File: src/rtl/tnn_pkg.sv
// Shared types and constants for the ternary popcount sequencer.
package tnn_pkg;

  // Controller states; exported on the debug port of the top block.
  typedef enum logic [1:0] {
    IDLE = 2'd0,
    POS  = 2'd1,
    NEG  = 2'd2,
    DONE = 2'd3
  } state_t;

  // Ternary activation encoding.
  localparam logic [1:0] ACT_POS  = 2'b01;
  localparam logic [1:0] ACT_NEG  = 2'b11;
  localparam logic [1:0] ACT_ZERO = 2'b00;

  // Smallest accumulator width that cannot overflow when every chunk
  // returns the maximum popcount value.
  function automatic int min_acc_w(input int n_chunks, input int pc_w);
    return $clog2(n_chunks * ((1 << pc_w) - 1) + 1);
  endfunction

endpackage

File: src/rtl/ternary_threshold_cmp.sv
// Combinational ternary thresholding of a signed pos-neg difference.
module ternary_threshold_cmp
  import tnn_pkg::*;
#(
  parameter int THR_W = 6
) (
  input  logic signed [THR_W-1:0] diff,
  input  logic signed [THR_W-1:0] thr_hi,
  input  logic signed [THR_W-1:0] thr_lo,
  output logic        [1:0]       act
);

  // The upper test is evaluated first so it wins when thr_lo > thr_hi.
  always_comb begin
    act = ACT_ZERO;
    if (diff > thr_hi) begin
      act = ACT_POS;
    end else if (diff < thr_lo) begin
      act = ACT_NEG;
    end
  end

endmodule

File: src/rtl/ternary_popcount_sequencer.sv
// Time-multiplexes one external popcount unit over the positive and then
// the negative weight mask of a ternary neuron, one chunk per cycle, and
// thresholds pos-neg into a ternary activation.
//
// Handshakes: a transfer happens on a rising edge where valid && ready.
// in_ready is high only in IDLE; in_valid is ignored otherwise. out_valid
// stays high with diff/act frozen until out_ready is seen high.
module ternary_popcount_sequencer
  import tnn_pkg::*;
#(
  parameter int N_CHUNKS = 4,
  parameter int CHUNK_W  = 7,
  parameter int PC_W     = 3,
  parameter int ACC_W    = min_acc_w(N_CHUNKS, PC_W),
  parameter int THR_W    = ACC_W + 1
) (
  input  logic                         clk,
  input  logic                         rst_n,
  input  logic                         in_valid,
  output logic                         in_ready,
  input  logic [N_CHUNKS*CHUNK_W-1:0]  pos_mask,
  input  logic [N_CHUNKS*CHUNK_W-1:0]  neg_mask,
  input  logic signed [THR_W-1:0]      thr_hi,
  input  logic signed [THR_W-1:0]      thr_lo,
  output logic [CHUNK_W-1:0]           pc_in,
  input  logic [PC_W-1:0]              pc_out,
  output logic                         out_valid,
  input  logic                         out_ready,
  output logic [1:0]                   act,
  output logic signed [THR_W-1:0]      diff,
  output state_t                       dbg_state
);

  localparam int MASK_W = N_CHUNKS * CHUNK_W;
  localparam int IDX_W  = (N_CHUNKS > 1) ? $clog2(N_CHUNKS) : 1;
  localparam logic [IDX_W-1:0] LAST_IDX = IDX_W'(N_CHUNKS - 1);

  state_t                   state;
  logic [IDX_W-1:0]         idx;
  logic [MASK_W-1:0]        pos_q;
  logic [MASK_W-1:0]        neg_q;
  logic signed [THR_W-1:0]  thr_hi_q;
  logic signed [THR_W-1:0]  thr_lo_q;
  logic [ACC_W-1:0]         pos_acc;
  logic [ACC_W-1:0]         neg_acc;

  logic [ACC_W-1:0]         pc_ext;
  logic signed [THR_W-1:0]  diff_c;
  logic [1:0]               act_c;

  assign in_ready  = (state == IDLE);
  assign dbg_state = state;

  // Popcount results are unsigned; the accumulator width guarantees no wrap.
  assign pc_ext = ACC_W'(pc_out);

  // Both accumulators are non-negative, so zero-extend before subtracting.
  assign diff_c = $signed(THR_W'(pos_acc)) - $signed(THR_W'(neg_acc));

  ternary_threshold_cmp #(
    .THR_W (THR_W)
  ) u_cmp (
    .diff   (diff_c),
    .thr_hi (thr_hi_q),
    .thr_lo (thr_lo_q),
    .act    (act_c)
  );

  // Slice presented to the popcount unit; zero whenever no chunk is walked.
  always_comb begin
    pc_in = '0;
    case (state)
      POS:     pc_in = pos_q[CHUNK_W*int'(idx) +: CHUNK_W];
      NEG:     pc_in = neg_q[CHUNK_W*int'(idx) +: CHUNK_W];
      default: pc_in = '0;
    endcase
  end

  // Controller: capture request, walk pos then neg chunks, then hold result.
  always_ff @(posedge clk or negedge rst_n) begin
    if (!rst_n) begin
      state     <= IDLE;
      idx       <= '0;
      pos_q     <= '0;
      neg_q     <= '0;
      thr_hi_q  <= '0;
      thr_lo_q  <= '0;
      pos_acc   <= '0;
      neg_acc   <= '0;
      out_valid <= 1'b0;
      act       <= ACT_ZERO;
      diff      <= '0;
    end else begin
      case (state)
        IDLE: begin
          if (in_valid) begin
            pos_q    <= pos_mask;
            neg_q    <= neg_mask;
            thr_hi_q <= thr_hi;
            thr_lo_q <= thr_lo;
            pos_acc  <= '0;
            neg_acc  <= '0;
            idx      <= '0;
            state    <= POS;
          end
        end
        POS: begin
          pos_acc <= pos_acc + pc_ext;
          if (idx == LAST_IDX) begin
            idx   <= '0;
            state <= NEG;
          end else begin
            idx <= idx + 1'b1;
          end
        end
        NEG: begin
          neg_acc <= neg_acc + pc_ext;
          if (idx == LAST_IDX) begin
            idx   <= '0;
            state <= DONE;
          end else begin
            idx <= idx + 1'b1;
          end
        end
        DONE: begin
          // First DONE cycle registers the result from settled accumulators.
          if (!out_valid) begin
            out_valid <= 1'b1;
            diff      <= diff_c;
            act       <= act_c;
          end else if (out_ready) begin
            out_valid <= 1'b0;
            state     <= IDLE;
          end
        end
        default: state <= IDLE;
      endcase
    end
  end

endmodule

File: config.mk
export PLATFORM = asap7
export DESIGN_NAME = ternary_popcount_sequencer
export DESIGN_NICKNAME = d
export VERILOG_FILES = /design/src/rtl/tnn_pkg.sv /design/src/rtl/ternary_threshold_cmp.sv /design/src/rtl/ternary_popcount_sequencer.sv
export SDC_FILE = /design/constraint.sdc
export NUM_CORES = 1
export LEC_CHECK = 0
export BUFFER_PORTS_ARGS = -buffer_cell BUFx2_ASAP7_75t_R
export CAP_MARGIN = 40
export CORE_MARGIN = 1
export CORE_UTILIZATION = 40
export CORNER = BC
export CTS_CLUSTER_DIAMETER = 15
export CTS_CLUSTER_SIZE = 16
export DETAILED_ROUTE_END_ITERATION = 8
export PLACE_DENSITY = 0.64
export SLEW_MARGIN = 5
export SYNTH_ARGS = -nofsm -noshare
export SYNTH_HDL_FRONTEND = slang
export SYNTH_HIERARCHICAL = 1
export SYNTH_MINIMUM_KEEP_SIZE = 0
export SYNTH_SLANG_ARGS = --single-unit
File: constraint.sdc
# times in ps, capacitances in fF
create_clock -name clk -period 732 [get_ports clk]
set_clock_uncertainty 10 [all_clocks]
set_input_delay 146.4 -clock clk [delete_from_list [all_inputs] [get_ports clk]]
set_output_delay 146.4 -clock clk [all_outputs]
set_load 5 [all_outputs]
Word-level counts from Yosys, hierarchy flattened
Index checks and enable logic that the tools add are counted.
{"block": "op_classes", "addsub": 4, "n_mul": 1, "magnitude_cmp": 2, "eq_ne": 9, "n_shift": 2, "mux": 17, "bitwise_logic": 1, "n_reduce_logical": 11}
{"op": "28-bit by 32-bit indexed part select with 7-bit output", "n": 1}
{"op": "28-bit by 6-bit indexed part select with 7-bit output", "n": 1}
{"op": "5-bit case mux with 2 select lines", "n": 2}
{"op": "2-bit two-way mux", "n": 9}
{"op": "7-bit case mux with 2 select lines", "n": 1}
{"op": "5-bit by 3-bit adder with 5-bit output", "n": 2}
{"op": "2-bit != test (second input constant)", "n": 5}
{"op": "2-bit AND reduction", "n": 5}
{"op": "2-bit case mux with 4 select lines", "n": 1}
{"op": "2-bit == test (second input constant)", "n": 3}
{"op": "6-bit greater-than comparator", "n": 1}
{"op": "6-bit less-than comparator", "n": 1}
{"op": "2-bit nonzero test", "n": 3}
{"op": "5-bit by 5-bit subtractor with 6-bit output", "n": 1}
{"op": "3-bit by 2-bit multiplier with 5-bit output (first input constant)", "n": 1}
{"op": "5-bit two-way mux", "n": 1}
{"op": "5-bit AND reduction", "n": 1}
{"op": "2-bit case mux with 2 select lines", "n": 1}
{"op": "2-bit by 1-bit adder with 2-bit output (second input constant)", "n": 1}
{"op": "2-bit by 1-bit == test with 1-bit output (second input constant)", "n": 1}
{"op": "2-bit logical NOT", "n": 1}
{"op": "1-bit two-way mux", "n": 2}
{"op": "2-bit OR reduction", "n": 1}
{"op": "1-bit inverter", "n": 1}
{"block": "word_totals", "regBits": 91, "inputBits": 75, "output_inout_bits": 19, "word_cells": 58}

Depth between registers and ports, before layout
Gate-level depths: netlist of the first run.
{"block": "depth", "word_depth": 4, "depth_mapped": 14, "mapped_depth_nobuf": 14}

By module
The synthesis of the first run kept the hierarchy.
{"module": "ternary_popcount_sequencer", "instances": 1, "cells_each": 508, "area_per_inst_um2": 71.748}
{"module": "ternary_threshold_cmp", "instances": 1, "cells_each": 29, "area_per_inst_um2": 2.974}

Least setup slack after synthesis of the first run
Ideal clock, no wire load.
{"block": "synth_timing", "path_kind": "register -> register", "from": "register neg_acc[0]", "to": "register act[0]", "t_arrival_ps": 296.7, "t_required_ps": 707.2, "setup_slack_ps": 410.6, "path_stages_with_launch": 15, "path_buffers": 0, "period_less_slack_ps": 321.4, "cell_sequence": "DFFASRHQNx1 INVx2 AND2x2 FAx1 INVx1 FAx1 XNOR2x2 XNOR2x2 INVx2 OA222x2 AO221x1 AO21x1 OR3x2 AND3x1 AO21x1"}
{"block": "synth_between", "elab_chain_len": 4, "word_cells_on_any_way": 5, "classes_between": "1 x add/sub; 2 x order compare; 2 x mux"}
{"item": "start, declared", "line": "ternary_popcount_sequencer.sv:45", "source": "logic [ACC_W-1:0] neg_acc;"}
{"item": "start signal, assigned", "line": "ternary_popcount_sequencer.sv:117", "source": "neg_acc <= neg_acc + pc_ext;"}
{"item": "5-bit by 5-bit subtractor with 6-bit output (*)", "line": "ternary_popcount_sequencer.sv:58", "source": "assign diff_c = $signed(THR_W'(pos_acc)) - $signed(THR_W'(neg_acc));"}
{"item": "net diff_c[3]", "line": "ternary_popcount_sequencer.sv:48", "source": "logic signed [THR_W-1:0] diff_c;"}
{"item": "6-bit less-than comparator", "line": "ternary_threshold_cmp.sv:18", "source": "end else if (diff < thr_lo) begin"}
{"item": "2-bit two-way mux", "line": "ternary_threshold_cmp.sv:18"}
{"item": "2-bit two-way mux (*)", "line": "ternary_threshold_cmp.sv:16", "source": "if (diff > thr_hi) begin"}
{"item": "net act_c[0]", "line": "ternary_popcount_sequencer.sv:49", "source": "logic [1:0] act_c;"}
{"item": "end signal, assigned", "line": "ternary_popcount_sequencer.sv:130", "source": "act <= act_c;"}
{"item": "end, declared", "line": "ternary_popcount_sequencer.sv:29", "source": "output logic [1:0] act,"}
Mark *: on every way through the listed nets, which the timed path passes. The rest lies on a longest branch.
A chain may end at the register's enable or synchronous reset.

Final worst setup path of the first run
{"block": "layout_timing", "from": "register idx[0]", "to": "output pc_in[0]"}
{"block": "layout_between", "elab_chain_len": 3, "word_cells_on_any_way": 4, "classes_between": "1 x mul; 2 x shift; 1 x mux"}
{"item": "start, declared", "line": "ternary_popcount_sequencer.sv:39", "source": "logic [IDX_W-1:0] idx;"}
{"item": "start signal, assigned", "line": "ternary_popcount_sequencer.sv:113", "source": "idx <= idx + 1'b1;"}
{"item": "start signal, assigned", "line": "ternary_popcount_sequencer.sv:122", "source": "idx <= idx + 1'b1;"}
{"item": "3-bit by 2-bit multiplier with 5-bit output (*)", "line": "ternary_popcount_sequencer.sv:73, ternary_popcount_sequencer.sv:74"}
{"item": "28-bit by 6-bit indexed part select with 7-bit output / 28-bit by 32-bit indexed part select with 7-bit output (equally long branches)", "line": "ternary_popcount_sequencer.sv:74, ternary_popcount_sequencer.sv:73"}
{"item": "7-bit case mux with 2 select lines (*)", "line": "ternary_popcount_sequencer.sv:72", "source": "case (state)"}
{"item": "end, declared", "line": "ternary_popcount_sequencer.sv:25", "source": "output logic [CHUNK_W-1:0] pc_in,"}
Mark *: on every way between the ends. The rest lies on a longest branch, timed or not.

==> impl_metrics.py, run 1 <==
metrics = {
    "global_routing": {
        "track_usage": 0.0799,
        "grt_remaining_overflow": 0,
        "grt_pass1_wl_um": 2500,
        "grt_max_degree": 71,
        "first_global_vias": 5031,
    },
    "pwr": {
        "fin_total_pwr_mw": 1.25,
        "pwr-share-seq": 0.338,
        "p_leak_nw": 40.3,
        "peakVddDrop_mv": 3.60,
        "p_comb_frac": 0.569,
        "p_clk_frac": 0.093,
        "p_sw_frac": 0.422,
        "intPower_uw": 724,
        "powerDensity_mw_per_mm2": 14300,
        "switchingPower_uw": 528,
    },
    "sta": {
        "rsz0062_at_grt": "false",
        "tightest_slew_ps": 150,
        "post-route-period-util": 0.560,
        "layout_setup_ws_ps": 322,
        "hold_violations": 0,
        "slew_headroom": 0.530,
        "setup_viol": 0,
        "max_freq_ghz": 2.44,
        "min_period_ps": 410,
        "tns_ps": 0,
        "report.final.slew_viol_count": 0,
    },
    "yosys": {
        "synth_cells": 537,
        "ys_ff_latch": 91,
        "synth.distinct_cells": 37,
        "yosysSeqAreaShare": 0.462,
        "synthFlopType": "DFFASRHQNx1",
        "synth.top_cells.by_count": "AO21x1, DFFASRHQNx1, NOR2x1",
        "synth.top_cells.by_area": "DFFASRHQNx1, AO21x1, NOR2x1",
        "yosysMostFrequentCell": "AO21x1",
        "async_reset_ff_frac": 1.00,
        "yosysWarningCount": 33,
        "syn_area_per_cell_um2": 0.139,
        "synth_top_cell_area_share": 0.462,
        "netlist_area_um2": 74.7,
        "yosysTopAreaCell": "DFFASRHQNx1",
    },
    "die": {
        "core_area_um2": 184,
        "die_x_um": 15.7,
        "chipHeight_um": 15.7,
        "dieArea_um2": 245,
        "pin_count": 94,
        "rows": 50,
        "initial_utilization": 0.407,
    },
    "worst_hold_path": {
        "min_from": "diff[2]",
        "hold_depth": 2,
        "whs_endpoint": "diff[2]",
        "hold_path.class": "reg -> reg",
    },
    "clock_tree": {
        "cts_root_buffer": "BUFx4",
        "cts_tree": "done",
        "htree_levels": 3,
        "cts_num_sinks": 91,
        "clk_pin_slew_ps": 24,
        "cts_setup_buffers": 0,
        "cts_hold_buf": 0,
        "clockBufferDepth": 2,
        "cts_resized": 0,
        "clk-insertion-delay-late_ps": 51,
        "cts_buffers": 9,
    },
    "cells_and_area": {
        "synthToLayoutAreaGrowth_pct": 17.5,
        "nNetsFinal": 783,
        "num_antenna_cells": 0,
        "drive_above_1_share": 0.285,
    },
    "detailed_routing": {
        "drt-initial-drc-count": 196,
        "dr_wl_m3_um": 773,
        "viasPerCell": 6.38,
        "routedWlPerCell_um": 1.93,
        "maxUsedRoutingLayer": "M5",
        "num_vias": 5158,
        "post-route-drc-count": 0,
        "first_pass_iters": 3,
        "m2Wirelength_um": 585,
        "final_antenna_net_count": 0,
        "wl_m4_um": 150,
        "wl_um": 1560,
    },
    "setup_path": {
        "reg2reg_slack_ps": 392,
        "path_class": "reg -> out",
        "rr_startpoint": "neg_acc[0]",
        "cp.arrival_ps": 254,
        "crit_path_start_kind": "flop",
        "crit_path_end_kind": "primary output",
        "r2r_end": "act[0]",
        "r2r_cells": 14,
        "cp_max_fo": 19,
        "required_ps": 576,
    },
    "placement": {
        "gp_congestion": 0.557,
        "numPortBuffers": 93,
        "dp_hpwl_um": 1180,
        "dp_worst_setup_slack_ps": 380,
    },
    "flow_run": {
        "maxCapViolations": 0,
    },
    "status": {
        "outcome": "complete, no violations",
    },
}
==> metrics by stage <==
stage	hold WS, ps	area [µm²]	std cells	util
floorplan	36.9	78.7	627	-
global placement	37.9	84.9	790	0.462
detailed placement	38.5	85.9	793	0.468
CTS	39.0	87.8	809	0.478
global route	39.7	87.8	809	0.478
finish	38.5	87.8	809	0.478
==> power by group through the flow <==
stage,combinational [mW],clock (mW),sequential [mW]
CTS,0.715,0.118,0.424
floorplan,0.667,0,0.400
detailed placement,0.712,0,0.429
global route,0.747,0.124,0.430
global placement,0.702,0,0.429
finish,0.712,0.117,0.423
==> registers in the layout (all words and copies together), names as in the netlist <==
name and cells:
diff 6, out_valid 1, act 2, pos_q 28, neg_q 28, pos_acc 5, idx 2, neg_acc 5
thr_hi_q 6, thr_lo_q 6, dbg_state 2
==> how the worst max path moves through the flow <==
stage	end	start	slack [ps]
3_3_place_gp	pc_in[6]	idx[0]	381
5_1_grt	pc_in[6]	idx[0]	315
4_1_cts	pc_in[6]	idx[0]	323
2_1_floorplan	act[0]	neg_acc[0]	411
6_report	pc_in[0]	idx[0]	322
3_5_place_dp	pc_in[6]	idx[0]	380
==> placed cells by master, fill, tap and decap left out, types with 2 or more instances in the layout <==
master / count
AO21x1: 101
BUFx2: 93
DFFASRHQNx1: 91
TIEHIx1: 91
NOR2x1: 81
INVx1: 71
NAND2x1: 31
OA211x2: 24
OA21x2: 19
AND3x1: 16
BUFx4: 9
AND2x2: 8
AO21x2: 7
MAJx2: 6
INVx2: 5
INVx3: 5
OAI22x1: 5
XOR2x2: 4
AOI21x1: 4
FAx1: 4
INVx4: 3
OAI21x1: 3
AO22x1: 3
BUFx16f: 3
XNOR2x2: 2
OR3x1: 2
AO22x2: 2
INVx5: 2
BUFx3: 2
OA222x2: 2
==> cells by family after synthesis <==
kind of cell	share of synthesized area
and+or+nand+nor	0.168
AOI/OAI and AO/OA	0.232
buffers and inverters	0.100
xor gates and xnor gates	0.0152
other	0.000585
adders and majority gates	0.0215
DFF	0.462
==> layer usage <==
metal / vias to the layer above / track usage
M7: - / 0
M4: 48 / 0.0283
M1: 1979 / -
M3: 271 / 0.163
M2: 2860 / 0.177
M6: 0 / 0
M5: 0 / 0.0211
==> final cells by class <==
class | count | area, µm²
flip-flops and latches | 91 | 34.5
clock inverters | 6 | 0.758
fillers | 1011 | 95.9
tie cells | 91 | 3.98
clock buffers | 10 | 1.15
multi-input cells | 332 | 32.8
repair buffers | 98 | 7.92
inverters | 81 | 3.79
well taps | 100 | 2.92
==> worst max-delay path, stage by stage, from the launching register on <==
cell and delay [ps]:
DFFASRHQNx1 88, INVx4 22, OA211x2 36, OA21x2 17, AO21x2 18, BUFx2 19
Power figures use the tool's default switching activity.
==> run 2, diff against run 1 <==
PLACE_DENSITY = 0.67   (was 0.64)
clock period = 350 ps   (was 732 ps; I/O delays follow)
==> impl_metrics.py, run 2 (same netlist as run 1, synthesis figures left out) <==
metrics = {
    "status": {
        "outcome": "complete, no violations",
    },
    "pwr": {
        "powerDensity_mw_per_mm2": 29900,
        "p_comb_frac": 0.576,
        "intPower_mw": 1.53,
        "p_leak_nw": 40.4,
        "p_clk_frac": 0.097,
        "pwr-share-seq": 0.327,
        "p_sw_frac": 0.415,
        "peakVddDrop_mv": 6.06,
        "switchingPower_mw": 1.09,
    },
    "placement": {
        "dp_hpwl_um": 1130,
        "gp_congestion": 0.561,
        "numPortBuffers": 93,
        "dp_cells": 799,
    },
    "detailed_routing": {
        "drt-initial-drc-count": 133,
        "m2Wirelength_um": 561,
        "dr_wl_m3_um": 724,
        "viasPerCell": 6.35,
        "wl_um": 1480,
        "post-route-drc-count": 0,
        "num_vias": 5172,
        "routedWlPerCell_um": 1.82,
        "final_antenna_net_count": 0,
        "wl_m4_um": 130,
        "first_pass_iters": 4,
    },
    "global_routing": {
        "grt_pass1_wl_um": 2430,
        "grt_remaining_overflow": 0,
        "grt_max_degree": 70,
        "first_global_vias": 5033,
        "track_usage": 0.0769,
    },
    "clock_tree": {
        "cts_hold_buf": 0,
        "clockBufferDepth": 2,
        "cts_setup_buffers": 0,
        "cts_resized": 0,
        "cts_tree": "done",
        "cts_root_buffer": "BUFx4",
        "clk_pin_slew_ps": 21,
        "cts_num_sinks": 91,
        "cts_buffers": 9,
        "htree_levels": 3,
        "clk-insertion-delay-late_ps": 49,
    },
    "cells_and_area": {
        "largest_registers": "neg_q x28, pos_q x28",
        "n_fill_cell": 991,
        "final_cell_mix": "AO21x1, BUFx2, DFFASRHQNx1, TIEHIx1, NOR2x1",
        "nNetsFinal": 789,
        "fin_util": 0.478,
        "synthToLayoutAreaGrowth_pct": 17.4,
        "num_antenna_cells": 0,
        "layout_commonest_cell": "AO21x1",
        "instances_no_fill": 815,
        "drive_above_1_share": 0.291,
    },
    "sta": {
        "min_period_ps": 328,
        "setup_viol": 0,
        "report.final.slew_viol_count": 0,
        "tns_ps": 0,
        "hold_violations": 0,
        "slew_headroom": 0.421,
        "tightest_slew_ps": 185,
        "rsz0062_at_grt": "false",
        "post-route-period-util": 0.937,
        "max_freq_ghz": 3.05,
    },
    "setup_path": {
        "rr_startpoint": "neg_acc[0]",
        "r2r_cells": 14,
        "path_cells": "INVx4 -> OA211x2 -> OA21x2 -> AO21x2 -> BUFx2",
        "cp_num_cells": 5,
        "cp.arrival_ps": 248,
        "path_class": "reg -> out",
        "cp_max_fo": 16,
        "path_buf_inv": 2,
        "crit_path_end_kind": "primary output",
        "crit_path_start_kind": "flop",
        "required_ps": 270,
        "cp_slowest_stage_delay_ps": 82,
        "reg2reg_slack_ps": 25,
        "slowest_stage": "DFFASRHQNx1",
        "cp_top_family": "flip-flops",
        "r2r_end": "act[0]",
    },
    "die": {
        "core_area_um2": 184,
        "die_x_um": 15.7,
        "dieArea_um2": 245,
        "initial_utilization": 0.407,
        "rows": 50,
        "pin_count": 94,
        "chipHeight_um": 15.7,
    },
    "worst_hold_path": {
        "hold_path.class": "in -> async",
    },
    "flow_run": {
        "maxCapViolations": 0,
    },
}
-- run 2: cell count changes in the layout (fill, tap and decap cells not counted), sizes merged --
cell / previous run / this run
INV: 86 / 85
CKINVDC: 1 / 0
BUF: 108 / 116
-- run 2: through the flow --
stage	hold slack (ps)	total power, mW	instance area (µm²)	setup WS (ps)
floorplan	36.9	2.23	78.7	28.6
global placement	37.8	2.36	85.9	33.2
detailed placement	38.1	2.38	85.9	28.1
CTS	18.8	2.63	87.8	20.0
global route	17.2	2.72	87.8	11.8
finish	19.9	2.62	87.8	21.9
-- run 2: area by class of cell --
| type | count | area (µm²) | share of cell area |
|---|---|---|---|
| tap | 100 | 2.92 | 0.0332 |
| clock buffer | 12 | 1.50 | 0.0171 |
| tie | 91 | 3.98 | 0.0454 |
| clock inverter | 4 | 0.365 | 0.00415 |
| multi-input combinational | 332 | 32.8 | 0.374 |
| sequential | 91 | 34.5 | 0.393 |
| inverter | 81 | 3.79 | 0.0432 |
| timing repair buffer | 104 | 7.92 | 0.0902 |
-- run 2: per-layer routing --
metal / GRT usage / vias to the layer above / part of all wire
M7: 0 / - / 0
M6: 0 / 0 / 0
M5: 0.0286 / 0 / 0.045
M4: 0.0238 / 52 / 0.088
M3: 0.153 / 288 / 0.49
M2: 0.171 / 2841 / 0.38
M1: - / 1991 / -
-- run 2: power groups by stage --
stage	Combinational [mW]	Clock [mW]	Sequential (mW)
after global placement	1.49	0	0.867
after detailed placement	1.51	0	0.869
final	1.51	0.255	0.858
after CTS	1.51	0.258	0.859
after floorplan	1.39	0	0.836
after global routing	1.58	0.270	0.870
-- run 2: worst max-delay path by stage --
| stage | start | endpoint | slack, ps |
|---|---|---|---|
| floorplan | neg_acc[0] | act[0] | 29 |
| global placement | neg_acc[0] | act[0] | 33 |
| detailed placement | neg_acc[0] | act[0] | 28 |
| CTS | idx[0] | pc_in[6] | 20 |
| global route | idx[0] | pc_in[6] | 12 |
| finish | idx[0] | pc_in[1] | 22 |
==> run 3, diff against run 2 <==
--- a/constraint.sdc
+++ b/constraint.sdc
@@ -4,3 +4,3 @@
 set_input_delay 70 -clock clk [delete_from_list [all_inputs] [get_ports clk]]
 set_output_delay 70 -clock clk [all_outputs]
-set_load 5 [all_outputs]
+set_load 2 [all_outputs]
==> impl_metrics.py, run 3 (same netlist as run 1, synthesis figures left out) <==
metrics = {
    "status": {
        "outcome": "complete, no violations",
    },
    "clock_tree": {
        "clk-insertion-delay-late_ps": 47,
        "htree_levels": 3,
        "clk_pin_slew_ps": 19,
        "cts_root_buffer": "BUFx4",
        "cts_num_sinks": 91,
        "cts_tree": "done",
        "cts_resized": 0,
        "cts_setup_buffers": 0,
        "cts_buffers": 9,
        "clockBufferDepth": 2,
        "cts_hold_buf": 0,
    },
    "cells_and_area": {
        "final_cell_mix": "AO21x1, BUFx2, DFFASRHQNx1, TIEHIx1, NOR2x1",
        "layout_commonest_cell": "AO21x1",
        "synthToLayoutAreaGrowth_pct": 17.6,
        "num_antenna_cells": 0,
        "fin_util": 0.478,
        "n_fill_cell": 962,
        "largest_registers": "neg_q x28, pos_q x28",
        "drive_above_1_share": 0.290,
        "nNetsFinal": 789,
    },
    "setup_path": {
        "r2r_cells": 14,
        "crit_path_end_kind": "primary output",
        "rr_startpoint": "neg_acc[0]",
        "cp_max_fo": 60,
        "cp.arrival_ps": 249,
        "crit_path_start_kind": "flop",
        "path_class": "reg -> out",
        "required_ps": 270,
        "crit_start": "idx[1]",
    },
    "detailed_routing": {
        "post-route-drc-count": 0,
        "routedWlPerCell_um": 1.86,
        "drt-initial-drc-count": 161,
        "first_pass_iters": 4,
        "wl_um": 1510,
        "final_antenna_net_count": 0,
        "viasPerCell": 6.36,
        "num_vias": 5177,
    },
    "die": {
        "pin_count": 94,
        "core_area_um2": 184,
        "chipHeight_um": 15.7,
        "initial_utilization": 0.407,
        "die_x_um": 15.7,
        "rows": 50,
        "dieArea_um2": 245,
    },
    "sta": {
        "tns_ps": 0,
        "report.final.slew_viol_count": 0,
        "layout_setup_ws_ps": 20.5,
        "hold_violations": 0,
        "slew_headroom": 0.604,
        "max_freq_ghz": 3.04,
        "rsz0062_at_grt": "false",
        "min_period_ps": 329,
        "post-route-period-util": 0.941,
        "setup_viol": 0,
        "tightest_slew_ps": 127,
    },
    "placement": {
        "dp_worst_setup_slack_ps": 26.3,
        "dp_hpwl_um": 1130,
        "gp_congestion": 0.560,
        "numPortBuffers": 93,
    },
    "pwr": {
        "p_leak_nw": 40.5,
        "peakVddDrop_mv": 7.38,
        "powerDensity_mw_per_mm2": 29500,
    },
    "worst_hold_path": {
        "hold_path.class": "in -> async",
    },
    "global_routing": {
        "track_usage": 0.0769,
        "first_global_vias": 5032,
        "grt_pass1_wl_um": 2440,
        "grt_max_degree": 70,
        "grt_remaining_overflow": 0,
    },
    "flow_run": {
        "maxCapViolations": 0,
    },
}
## run 3: path summary, 6_finish.rpt
check                             to  slack [ps]
max                         pc_in[1]          21
min                          diff[0]          20
max reg2reg                   act[0]          23
min reg2reg                   act[0]          38
max in group asynchronous  neg_q[26]         234
min in group clk           neg_q[19]          21
## run 3: per-layer routing
layer	global-route usage	wire length, µm	vias to the layer above
M1	-	-	1990
M2	0.169	563	2807
M3	0.156	739	320
M4	0.0227	141	60
M5	0.0288	68	0
M6	0	0	0
M7	0	0	-
## run 3: worst max-delay path, stage by stage (launching register included)
cell         delay (ps)
DFFASRHQNx1          44
BUFx6f               24
NAND2x1              29
OA211x2              24
OA21x2               17
AO21x2               12
BUFx2                15
## run 3: per-stage QoR
step           hold slack [ps]  cell area, µm²  std cells  power, mW
3_3_place_gp              37.8            85.9        799       2.30
4_1_cts                   20.2            87.9        814       2.59
2_1_floorplan             36.9            78.7        627       2.17
5_1_grt                   18.9            87.9        814       2.68
3_5_place_dp              38.1            85.9        799       2.32
6_report                  19.8            87.9        814       2.59
## run 3: report_power, final
group,internal (mW),switching (mW)
logic,0.750,0.712
registers,0.670,0.189
clock network,0.142,0.127
total,1.56,1.03
## run 3: final cells by class
type	instances	area, µm²	share of cell area
sequential	91	34.5	0.393
multi-input combinational	332	32.8	0.373
tap	100	2.92	0.0332
timing repair buffer	104	7.92	0.0901
inverter	81	3.79	0.0431
clock buffer	15	1.98	0.0226
tie	91	3.98	0.0453
